$ cat config.mk
export PLATFORM = ihp-sg13g2
export DESIGN_NAME = id_ex_stage_flat
export DESIGN_NICKNAME = d
export VERILOG_FILES = /design/src/rtl/id_ex_stage_if.sv /design/src/rtl/id_ex_stage.sv /design/src/flat_wrapper.sv
export SDC_FILE = /design/constraint.sdc
export NUM_CORES = 1
export LEC_CHECK = 0
export BUFFER_PORTS_ARGS = -buffer_cell sg13g2_buf_4
export CAP_MARGIN = 10
export CORE_ASPECT_RATIO = 0.6
export CORE_MARGIN = 24
export CORE_UTILIZATION = 45
export CTS_CLUSTER_DIAMETER = 60
export DETAILED_ROUTE_END_ITERATION = 10
export GPL_TIMING_DRIVEN = 0
export PLACE_DENSITY = 0.79
export SYNTH_ARGS = -nofsm -noshare
export SYNTH_HDL_FRONTEND = slang
export SYNTH_SLANG_ARGS = --single-unit
$ cat constraint.sdc
create_clock -name clk -period 1.8 [get_ports clk]
set_clock_uncertainty 0.15 [all_clocks]
set_input_delay 0.18 -clock clk [delete_from_list [all_inputs] [get_ports clk]]
set_output_delay 0.18 -clock clk [all_outputs]
set_load 0.01 [all_outputs]
$ cat src/rtl/id_ex_stage_if.sv
// ============================================================================
// Module      : id_ex_stage_if
// Description : ID-side inputs and EX-side outputs of the ID/EX register.
// Revision    : 1.0 - initial release
// ============================================================================
`default_nettype none

interface id_ex_stage_if #(
  parameter int DATA_W = 8,
  parameter int REG_AW = 5,
  parameter int CNT_W  = 8
);
  logic              id_valid;
  logic [6:0]        id_opcode;
  logic              id_branch, id_mem_read, id_mem_to_reg, id_mem_write;
  logic              id_alu_src, id_reg_write;
  logic [1:0]        id_alu_op;
  logic [DATA_W-1:0] id_rd1, id_rd2, id_imm, id_pc;
  logic [REG_AW-1:0] id_rs1, id_rs2, id_rd;
  logic [3:0]        id_funct;
  logic              ex_flush;

  logic              ex_valid;
  logic              ex_branch, ex_mem_read, ex_mem_to_reg, ex_mem_write;
  logic              ex_alu_src, ex_reg_write;
  logic [1:0]        ex_alu_op;
  logic [DATA_W-1:0] ex_rd1, ex_rd2, ex_imm, ex_pc;
  logic [REG_AW-1:0] ex_rs1, ex_rs2, ex_rd;
  logic [3:0]        ex_funct;
  logic              stall;
  logic [CNT_W-1:0]  bubble_cnt;

  modport master (
    output id_valid, id_opcode, id_branch, id_mem_read, id_mem_to_reg,
           id_mem_write, id_alu_src, id_reg_write, id_alu_op,
           id_rd1, id_rd2, id_imm, id_pc, id_rs1, id_rs2, id_rd, id_funct,
           ex_flush,
    input  ex_valid, ex_branch, ex_mem_read, ex_mem_to_reg, ex_mem_write,
           ex_alu_src, ex_reg_write, ex_alu_op,
           ex_rd1, ex_rd2, ex_imm, ex_pc, ex_rs1, ex_rs2, ex_rd, ex_funct,
           stall, bubble_cnt
  );

  modport slave (
    input  id_valid, id_opcode, id_branch, id_mem_read, id_mem_to_reg,
           id_mem_write, id_alu_src, id_reg_write, id_alu_op,
           id_rd1, id_rd2, id_imm, id_pc, id_rs1, id_rs2, id_rd, id_funct,
           ex_flush,
    output ex_valid, ex_branch, ex_mem_read, ex_mem_to_reg, ex_mem_write,
           ex_alu_src, ex_reg_write, ex_alu_op,
           ex_rd1, ex_rd2, ex_imm, ex_pc, ex_rs1, ex_rs2, ex_rd, ex_funct,
           stall, bubble_cnt
  );
endinterface

`default_nettype wire

$ cat src/rtl/id_ex_stage.sv
// ============================================================================
// Module      : id_ex_stage
// Description : ID/EX pipeline register with load-use stall and EX flush.
// Revision    : 1.0 - initial release
// ============================================================================
`default_nettype none

module id_ex_stage #(
  parameter int DATA_W = 8,
  parameter int REG_AW = 5,
  parameter int CNT_W  = 8
) (
  input  wire logic     clk,
  input  wire logic     rst_n,
  id_ex_stage_if.slave  bus
);

  localparam logic [6:0] OPC_R     = 7'b0110011;
  localparam logic [6:0] OPC_LOAD  = 7'b0000011;
  localparam logic [6:0] OPC_STORE = 7'b0100011;
  localparam logic [6:0] OPC_BR    = 7'b1100011;

  typedef struct packed {
    logic              valid;
    logic              branch;
    logic              mem_read;
    logic              mem_to_reg;
    logic              mem_write;
    logic              alu_src;
    logic              reg_write;
    logic [1:0]        alu_op;
    logic [DATA_W-1:0] rd1;
    logic [DATA_W-1:0] rd2;
    logic [DATA_W-1:0] imm;
    logic [DATA_W-1:0] pc;
    logic [REG_AW-1:0] rs1;
    logic [REG_AW-1:0] rs2;
    logic [REG_AW-1:0] rd;
    logic [3:0]        funct;
  } ex_regs_t;

  ex_regs_t         ex_q, ex_d;
  logic [CNT_W-1:0] bubble_cnt_q, bubble_cnt_d;
  logic             uses_rs1, uses_rs2;
  logic             hazard, load_bubble;

  always_comb begin
    uses_rs1 = 1'b0;
    uses_rs2 = 1'b0;
    case (bus.id_opcode)
      OPC_R, OPC_STORE, OPC_BR: begin
        uses_rs1 = 1'b1;
        uses_rs2 = 1'b1;
      end
      OPC_LOAD: uses_rs1 = 1'b1;
      default: ;
    endcase
  end

  // Hazard looks only at registered EX state and live ID inputs.
  assign hazard = ex_q.valid & ex_q.mem_read & bus.id_valid & (ex_q.rd != '0) &
                  (((ex_q.rd == bus.id_rs1) & uses_rs1) |
                   ((ex_q.rd == bus.id_rs2) & uses_rs2));

  assign load_bubble = bus.ex_flush | hazard;
  assign bus.stall   = hazard & ~bus.ex_flush;

  always_comb begin
    ex_d = '0;
    if (!load_bubble) begin
      ex_d.valid = bus.id_valid;
      ex_d.rd1   = bus.id_rd1;
      ex_d.rd2   = bus.id_rd2;
      ex_d.imm   = bus.id_imm;
      ex_d.pc    = bus.id_pc;
      ex_d.rs1   = bus.id_rs1;
      ex_d.rs2   = bus.id_rs2;
      ex_d.rd    = bus.id_rd;
      ex_d.funct = bus.id_funct;
      if (bus.id_valid) begin
        ex_d.branch     = bus.id_branch;
        ex_d.mem_read   = bus.id_mem_read;
        ex_d.mem_to_reg = bus.id_mem_to_reg;
        ex_d.mem_write  = bus.id_mem_write;
        ex_d.alu_src    = bus.id_alu_src;
        ex_d.reg_write  = bus.id_reg_write;
        ex_d.alu_op     = bus.id_alu_op;
      end
    end
  end

  always_comb begin
    bubble_cnt_d = bubble_cnt_q;
    if (load_bubble && !(&bubble_cnt_q)) begin
      bubble_cnt_d = bubble_cnt_q + 1'b1;
    end
  end

  always_ff @(posedge clk or negedge rst_n) begin
    if (!rst_n) begin
      ex_q         <= '0;
      bubble_cnt_q <= '0;
    end else begin
      ex_q         <= ex_d;
      bubble_cnt_q <= bubble_cnt_d;
    end
  end

  assign bus.ex_valid      = ex_q.valid;
  assign bus.ex_branch     = ex_q.branch;
  assign bus.ex_mem_read   = ex_q.mem_read;
  assign bus.ex_mem_to_reg = ex_q.mem_to_reg;
  assign bus.ex_mem_write  = ex_q.mem_write;
  assign bus.ex_alu_src    = ex_q.alu_src;
  assign bus.ex_reg_write  = ex_q.reg_write;
  assign bus.ex_alu_op     = ex_q.alu_op;
  assign bus.ex_rd1        = ex_q.rd1;
  assign bus.ex_rd2        = ex_q.rd2;
  assign bus.ex_imm        = ex_q.imm;
  assign bus.ex_pc         = ex_q.pc;
  assign bus.ex_rs1        = ex_q.rs1;
  assign bus.ex_rs2        = ex_q.rs2;
  assign bus.ex_rd         = ex_q.rd;
  assign bus.ex_funct      = ex_q.funct;
  assign bus.bubble_cnt    = bubble_cnt_q;

endmodule

`default_nettype wire

$ cat src/flat_wrapper.sv
// flat-port wrapper written by rule: the top's interface ports become plain ports
module id_ex_stage_flat 
#(
  parameter int DATA_W = 8,
  parameter int REG_AW = 5,
  parameter int CNT_W  = 8
)
  (clk, rst_n, bus_id_valid, bus_id_opcode, bus_id_branch, bus_id_mem_read, bus_id_mem_to_reg, bus_id_mem_write, bus_id_alu_src, bus_id_reg_write, bus_id_alu_op, bus_id_rd1, bus_id_rd2, bus_id_imm, bus_id_pc, bus_id_rs1, bus_id_rs2, bus_id_rd, bus_id_funct, bus_ex_flush, bus_ex_valid, bus_ex_branch, bus_ex_mem_read, bus_ex_mem_to_reg, bus_ex_mem_write, bus_ex_alu_src, bus_ex_reg_write, bus_ex_alu_op, bus_ex_rd1, bus_ex_rd2, bus_ex_imm, bus_ex_pc, bus_ex_rs1, bus_ex_rs2, bus_ex_rd, bus_ex_funct, bus_stall, bus_bubble_cnt);
  id_ex_stage_if #(.DATA_W(DATA_W), .REG_AW(REG_AW), .CNT_W(CNT_W)) bus_i ();
  input  wire logic clk;
  input  wire logic rst_n;
  input wire logic [$bits(bus_i.id_valid)-1:0] bus_id_valid;
  input wire logic [$bits(bus_i.id_opcode)-1:0] bus_id_opcode;
  input wire logic [$bits(bus_i.id_branch)-1:0] bus_id_branch;
  input wire logic [$bits(bus_i.id_mem_read)-1:0] bus_id_mem_read;
  input wire logic [$bits(bus_i.id_mem_to_reg)-1:0] bus_id_mem_to_reg;
  input wire logic [$bits(bus_i.id_mem_write)-1:0] bus_id_mem_write;
  input wire logic [$bits(bus_i.id_alu_src)-1:0] bus_id_alu_src;
  input wire logic [$bits(bus_i.id_reg_write)-1:0] bus_id_reg_write;
  input wire logic [$bits(bus_i.id_alu_op)-1:0] bus_id_alu_op;
  input wire logic [$bits(bus_i.id_rd1)-1:0] bus_id_rd1;
  input wire logic [$bits(bus_i.id_rd2)-1:0] bus_id_rd2;
  input wire logic [$bits(bus_i.id_imm)-1:0] bus_id_imm;
  input wire logic [$bits(bus_i.id_pc)-1:0] bus_id_pc;
  input wire logic [$bits(bus_i.id_rs1)-1:0] bus_id_rs1;
  input wire logic [$bits(bus_i.id_rs2)-1:0] bus_id_rs2;
  input wire logic [$bits(bus_i.id_rd)-1:0] bus_id_rd;
  input wire logic [$bits(bus_i.id_funct)-1:0] bus_id_funct;
  input wire logic [$bits(bus_i.ex_flush)-1:0] bus_ex_flush;
  output wire logic [$bits(bus_i.ex_valid)-1:0] bus_ex_valid;
  output wire logic [$bits(bus_i.ex_branch)-1:0] bus_ex_branch;
  output wire logic [$bits(bus_i.ex_mem_read)-1:0] bus_ex_mem_read;
  output wire logic [$bits(bus_i.ex_mem_to_reg)-1:0] bus_ex_mem_to_reg;
  output wire logic [$bits(bus_i.ex_mem_write)-1:0] bus_ex_mem_write;
  output wire logic [$bits(bus_i.ex_alu_src)-1:0] bus_ex_alu_src;
  output wire logic [$bits(bus_i.ex_reg_write)-1:0] bus_ex_reg_write;
  output wire logic [$bits(bus_i.ex_alu_op)-1:0] bus_ex_alu_op;
  output wire logic [$bits(bus_i.ex_rd1)-1:0] bus_ex_rd1;
  output wire logic [$bits(bus_i.ex_rd2)-1:0] bus_ex_rd2;
  output wire logic [$bits(bus_i.ex_imm)-1:0] bus_ex_imm;
  output wire logic [$bits(bus_i.ex_pc)-1:0] bus_ex_pc;
  output wire logic [$bits(bus_i.ex_rs1)-1:0] bus_ex_rs1;
  output wire logic [$bits(bus_i.ex_rs2)-1:0] bus_ex_rs2;
  output wire logic [$bits(bus_i.ex_rd)-1:0] bus_ex_rd;
  output wire logic [$bits(bus_i.ex_funct)-1:0] bus_ex_funct;
  output wire logic [$bits(bus_i.stall)-1:0] bus_stall;
  output wire logic [$bits(bus_i.bubble_cnt)-1:0] bus_bubble_cnt;
  assign bus_i.id_valid = bus_id_valid;
  assign bus_i.id_opcode = bus_id_opcode;
  assign bus_i.id_branch = bus_id_branch;
  assign bus_i.id_mem_read = bus_id_mem_read;
  assign bus_i.id_mem_to_reg = bus_id_mem_to_reg;
  assign bus_i.id_mem_write = bus_id_mem_write;
  assign bus_i.id_alu_src = bus_id_alu_src;
  assign bus_i.id_reg_write = bus_id_reg_write;
  assign bus_i.id_alu_op = bus_id_alu_op;
  assign bus_i.id_rd1 = bus_id_rd1;
  assign bus_i.id_rd2 = bus_id_rd2;
  assign bus_i.id_imm = bus_id_imm;
  assign bus_i.id_pc = bus_id_pc;
  assign bus_i.id_rs1 = bus_id_rs1;
  assign bus_i.id_rs2 = bus_id_rs2;
  assign bus_i.id_rd = bus_id_rd;
  assign bus_i.id_funct = bus_id_funct;
  assign bus_i.ex_flush = bus_ex_flush;
  assign bus_ex_valid = bus_i.ex_valid;
  assign bus_ex_branch = bus_i.ex_branch;
  assign bus_ex_mem_read = bus_i.ex_mem_read;
  assign bus_ex_mem_to_reg = bus_i.ex_mem_to_reg;
  assign bus_ex_mem_write = bus_i.ex_mem_write;
  assign bus_ex_alu_src = bus_i.ex_alu_src;
  assign bus_ex_reg_write = bus_i.ex_reg_write;
  assign bus_ex_alu_op = bus_i.ex_alu_op;
  assign bus_ex_rd1 = bus_i.ex_rd1;
  assign bus_ex_rd2 = bus_i.ex_rd2;
  assign bus_ex_imm = bus_i.ex_imm;
  assign bus_ex_pc = bus_i.ex_pc;
  assign bus_ex_rs1 = bus_i.ex_rs1;
  assign bus_ex_rs2 = bus_i.ex_rs2;
  assign bus_ex_rd = bus_i.ex_rd;
  assign bus_ex_funct = bus_i.ex_funct;
  assign bus_stall = bus_i.stall;
  assign bus_bubble_cnt = bus_i.bubble_cnt;
  id_ex_stage #(.DATA_W(DATA_W), .REG_AW(REG_AW), .CNT_W(CNT_W)) u_core (.clk(clk), .rst_n(rst_n), .bus(bus_i));
endmodule
==> results.json, run 1 <==
{
  "status": "finished with violations",
  "violations": "max-fanout violations",
  "avgViaCountPerCell": 4.932,
  "ios": 139,
  "maxCapViolCount": 0,
  "finalMaxSlewViolations": 0,
  "ys_ff_latch": 68,
  "cts.sinks": 68,
  "hold_violations": 0,
  "max_freq_mhz": 603.3,
  "area_growth_pct": 77.09,
  "n_fill_cell": 320,
  "antennaDiodeCount": 0,
  "overflow": 0,
  "drtIter0Drc": 107,
  "synth.top_cell.area_share_pct": 71.52,
  "synthCells": 194,
  "cts_buffer_depth": 2,
  "end_kind": "flip-flop",
  "drv_fanout": 1,
  "wl_per_cell_um": 30.41,
  "worst_path_max_delay_cell": "dlygate4sd3_1",
  "postRouteAntennaNets": 0,
  "port_buffers": 138,
  "wl_um": 13350,
  "power.total_uw": 3862,
  "clk_pin_slew_ns": 0.03,
  "grt_max_degree": 17,
  "fp.dieW_um": 179.3,
  "yosysTopAreaCell": "dfrbpq_1",
  "hold_path_class": "input port to flip-flop",
  "start_util_pct": 47.01,
  "finalSetupViolations": 0,
  "cts_setup_buffers": 0,
  "dp_cells": 349,
  "die_area_mm2": 0.02274,
  "drc": 0,
  "nets": 499,
  "p_per_area_mw_per_mm2": 468.2,
  "syn_area_per_cell_um2": 24.01,
  "grt_pass1_wl_um": 19380,
  "first_pass_iters": 4,
  "tightest_slew_ns": 0.2347,
  "clock_latency_ns": 0.33,
  "synth_cell_types": 24,
  "worstPathRequired_ns": 1.86,
  "grt_pass1_vias": 2380,
  "crit_fanout": 8,
  "wl_metal2_um": 7620,
  "rsz0062_at_grt": "false",
  "rows": 20,
  "place_congestion": 0.5691,
  "antenna_found_initial": 0,
  "nWellTaps": 0,
  "syn_area_mm2": 0.004658,
  "criticalPathCategory": "input port to flip-flop",
  "yosysSeqAreaShare_pct": 71.52,
  "fin_crit_ns": 1.657,
  "wl_metal4_um": 133,
  "p_leak_uw": 0.2057,
  "cts_root_buf": "buf_4",
  "cts_tree": "built",
  "tns_ns": 0,
  "path_cells": "dlygate4sd3_1 > buf_4 > xor2_1 > nor4_2 > a22oi_1 > or2_2 > and2_1 > buf_4 > buf_8 > buf_1 > and2_1",
  "num_vias": 2165,
  "cts_buffers": 17,
  "cp.arrival_ns": 1.72,
  "drive_above_1_share_pct": 37.81,
  "core_mm2": 0.009907,
  "routed-wl-metal3_um": 5594,
  "min_period_over_period_pct": 92.08,
  "peakVddDrop_mv": 5.806,
  "die_height_um": 126.8,
  "ys_warn_count": 1,
  "stdcell_count": 439,
  "syn_nets": 264,
  "grt_usage_pct": 8.105,
  "start_kind": "input port",
  "dp_hpwl_um": 9495,
  "max_slew_margin_pct": 90.64,
  "htreeDepth": 4,
  "slowest_delay_ns": 0.38,
  "ys_top_cells_by_area": "dfrbpq_1 72%, and2_1 12%, xor2_1 2.8%, buf_8 2.5%, nand3_1 1.2%"
}
==> where the power goes <==
part / total, µW / internal (µW) / switching [µW]
Sequential: 2240 / 2180 / 58.3
Combinational: 498 / 330 / 168
Clock: 1130 / 688 / 438
Total: 3860 / 3200 / 665
==> path summary, 6_finish.rpt <==
check,from,end,slack [ns],depth (start not counted)
max,bus_id_rs2[3],u_core.bus.ex_pc[7],0.14,11
min,bus_id_opcode[3],u_core.bus.bubble_cnt[2],0.05,5
max reg2reg,u_core.bus.ex_rd[4],u_core.bus.ex_pc[7],0.21,9
min reg2reg,u_core.bus.bubble_cnt[3],u_core.bus.bubble_cnt[3],0.14,1
max in group asynchronous,rst_n,u_core.bus.ex_alu_src,0.85,4
min in group asynchronous,rst_n,u_core.bus.ex_rd[2],0.08,2
==> cells in the final DEF, fill, tap and decap left out <==
| cell type | count |
|---|---|
| and2_1 | 62 |
| and3_1 | 3 |
| o21ai_1 | 4 |
| nor2_2 | 1 |
| nand3_1 | 6 |
| buf_8 | 21 |
| or2_2 | 1 |
| dfrbpq_1 | 68 |
| nand2b_1 | 2 |
| nor3_1 | 2 |
| mux2_1 | 2 |
| dlygate4sd3_1 | 61 |
| nor2_1 | 5 |
| xor2_1 | 9 |
| buf_1 | 17 |
| and4_1 | 1 |
| buf_4 | 141 |
| a221oi_1 | 2 |
| nor2b_1 | 1 |
| a22oi_1 | 1 |
| nor4_1 | 1 |
| xnor2_1 | 3 |
| nand2_1 | 5 |
| nor4_2 | 2 |
| inv_1 | 16 |
| a21oi_1 | 2 |
==> critical path: cells and delay by family <==
| kind | cells | cell delay [ns] |
|---|---|---|
| xor+xnor | 1 | 0.10 |
| compound gates | 1 | 0.13 |
| simple gates | 4 | 0.51 |
| buf+inv | 5 | 0.80 |
==> logic make-up (layout without fill, tap and decap cells) <==
group           count (synthesis)  count (layout)  share of synthesized area (%)
compound gates                  9               9                          2.025
xor+xnor                       12              12                          3.740
buf+inv                        11             256                          3.623
flops                          68              68                          71.52
mux                             2               2                         0.7791
simple gates                   92              92                          18.31
==> stage by stage <==
stage	utilization, %	cell area [µm²]	hold WS [ns]	setup slack [ns]
after floorplan	-	4658	0.1165	0.4730
after global placement	67.23	6661	0.1336	0.3462
after detailed placement	68.48	6784	0.1355	0.1803
after CTS	83.15	8237	0.05334	0.1323
after global routing	83.26	8248	0.05890	0.05666
final	83.26	8248	0.05296	0.1425
==> layout make-up <==
cell class | instances | area (µm²) | area share [%]
multi-input cells | 115 | 1168 | 14.17
repair buffers | 216 | 3123 | 37.86
plain buffers | 7 | 147.0 | 1.782
clock inverters | 12 | 65.32 | 0.7919
inverters | 4 | 21.77 | 0.2640
clock buffers | 17 | 391.9 | 4.751
flip-flops and latches | 68 | 3331 | 40.39
==> synth_stat cells (all sizes together) <==
master  number
and4         1
xor2         9
nand3        6
and3         3
buf          7
a221oi       2
a21oi        2
and2        62
nor2b        1
nor2         6
mux2         2
a22oi        1
nor4         3
xnor2        3
inv          4
nand2        5
or2          1
nor3         2
o21ai        4
dfrbpq      68
nand2b       2
==> layer usage <==
layer   track usage (%)  part of all wire (%)  vias to the layer above
Metal5                0                     0                        -
Metal4                0                   1.0                        0
Metal3            12.31                    42                       20
Metal2            21.12                    57                      985
Metal1                -                     -                     1160
==> what timing repair did <==
| action | in CTS | in global routing |
|---|---|---|
| endpoints found under the setup margin | 0 | 40 |
| hold buffers | 61 | 0 |
| gates resized for setup | 0 | 1 |
| hold endpoints to repair | 62 | 0 |
Note: power is estimated with default switching activity, not from simulation.
==> inputs of run 2 (changes only) <==
Settings changed: CELL_PAD_IN_SITES_DETAIL_PLACEMENT set to 1, CELL_PAD_IN_SITES_GLOBAL_PLACEMENT set to 2, CORE_UTILIZATION 45 to 30, PLACE_DENSITY 0.79 to unset, PLACE_DENSITY_LB_ADDON set to 0.1.
==> results.json, run 2 (same netlist as run 1, synthesis figures left out) <==
{
  "num_vias": 2142,
  "die_area_mm2": 0.03018,
  "finalSetupViolations": 0,
  "final_core_util_pct": 59.14,
  "status": "finished with violations",
  "cts_buffers": 17,
  "start_util_pct": 31.93,
  "multiInputGateArea_mm2": 0.001168,
  "core_mm2": 0.01459,
  "maxCapViolCount": 0,
  "path_cells": "dlygate4sd3_1 > buf_4 > xor2_1 > nor4_2 > a22oi_1 > buf_1 > nor3_1 > buf_4",
  "dpl_cell_area_mm2": 0.006784,
  "p_per_area_mw_per_mm2": 536.9,
  "wl_um": 14010,
  "port_buffers": 138,
  "rsz0062_at_grt": "false",
  "overflow": 0,
  "avgViaCountPerCell": 4.857,
  "violations": "max-fanout violations",
  "grt_max_degree": 17,
  "final-seq-area_mm2": 0.003331,
  "p_leak_uw": 0.4372,
  "hold_violations": 0,
  "dp_hpwl_um": 10540,
  "grt_usage_pct": 6.359,
  "final_common_cell": "buf_4",
  "fin_crit_ns": 1.715,
  "worstPathRequired_ns": 1.47,
  "crit_top_cell": "buf_4",
  "ios": 139,
  "cts_buffer_depth": 2,
  "start_kind": "input port",
  "wl_per_cell_um": 31.76,
  "max_freq_mhz": 583.1,
  "dp_cells": 349,
  "first_pass_iters": 5,
  "postRouteAntennaNets": 0,
  "drc": 0,
  "min_period_over_period_pct": 95.28,
  "cts_root_buf": "buf_8",
  "drv_fanout": 1,
  "nets": 501,
  "grt_pass1_wl_um": 20870,
  "place_congestion": 0.5623,
  "n_fill_cell": 829,
  "drive_above_1_share_pct": 38.55,
  "rows": 24,
  "htreeDepth": 4,
  "nWellTaps": 0,
  "die_height_um": 144.5,
  "area_growth_pct": 85.24,
  "fp.dieW_um": 208.9,
  "cp.arrival_ns": 1.39,
  "tns_ns": 0,
  "antenna_found_initial": 0,
  "final_cell_mix": "140 x buf_4, 68 x dfrbpq_1, 62 x and2_1",
  "antennaDiodeCount": 0,
  "crit_fanout": 3,
  "drtIter0Drc": 72,
  "finalMaxSlewViolations": 0,
  "peakVddDrop_mv": 9.094,
  "cts_tree": "built",
  "slowest_delay_ns": 0.37,
  "power.total_uw": 4632,
  "tightest_slew_ns": 0.2338,
  "grt_pass1_vias": 2537,
  "stdcell_count": 441,
  "fin_area_mm2": 0.008627,
  "criticalPathCategory": "input port to output pin",
  "worst_path_max_delay_cell": "dlygate4sd3_1",
  "hold_path_class": "input port to asynchronous set/reset pin",
  "clk_pin_slew_ns": 0.03,
  "end_kind": "output pin",
  "max_slew_margin_pct": 90.68,
  "cts.sinks": 68,
  "clock_latency_ns": 0.29
}
## run 2: cell count changes in the layout (fill, tap and decap cells not counted), sizes merged
cell	delta
buf	+2
## run 2: layout make-up
class / count / share of cell area (%)
multi-input cells: 115 / 13.54
repair buffers: 218 / 36.45
clock buffers: 17 / 8.686
inverters: 4 / 0.2524
plain buffers: 7 / 1.703
clock inverters: 12 / 0.7571
flip-flops and latches: 68 / 38.61
## run 2: worst paths after layout
check	start	endpoint	slack, ns	cells after the start
worst min register to register	u_core.bus.bubble_cnt[3]	u_core.bus.bubble_cnt[3]	0.15	1
worst max-delay path	bus_id_rs2[0]	bus_stall	0.08	8
max in group asynchronous	rst_n	u_core.bus.ex_mem_read	0.87	4
min in group clk	bus_id_opcode[2]	u_core.bus.bubble_cnt[1]	0.12	5
worst min-delay path	rst_n	u_core.bus.ex_rd2[4]	0.05	2
worst max register to register	u_core.bus.ex_rd[0]	u_core.bus.ex_rs2[3]	0.17	9
## run 2: per-layer routing
metal / routed length [µm] / track usage, %
Metal5: 0 / 0
Metal4: 36 / 0
Metal3: 6421 / 10.60
Metal2: 7549 / 15.34
## run 2: metrics by stage
| stage | hold slack [ns] | setup slack, ns |
|---|---|---|
| 2_1_floorplan | 0.1165 | 0.4730 |
| 3_3_place_gp | 0.1360 | 0.2718 |
| 3_5_place_dp | 0.1436 | 0.08649 |
| 4_1_cts | 0.05518 | 0.02652 |
| 5_1_grt | 0.04782 | 0.006521 |
| 6_report | 0.05310 | 0.08496 |
## run 2: critical path, delay by kind of cell
family                 cells  cell delay [ns]
XOR/XNOR                   1             0.11
buffers and inverters      4             0.68
AO/OA/AOI/OAI              1             0.14
AND/OR/NAND/NOR            2             0.26
## run 2: where the power goes
group | total, µW | switching, µW | internal (µW)
logic | 508 | 176 | 331
registers | 2240 | 57.8 | 2180
clock network | 1880 | 537 | 1350
## run 2: repair_timing
action	4_1_cts	5_1_grt
endpoints found under the setup margin	0	41
endpoints found under the hold margin	62	0
hold buffers	61	0
setup buffers	0	2
gates resized for setup	0	5
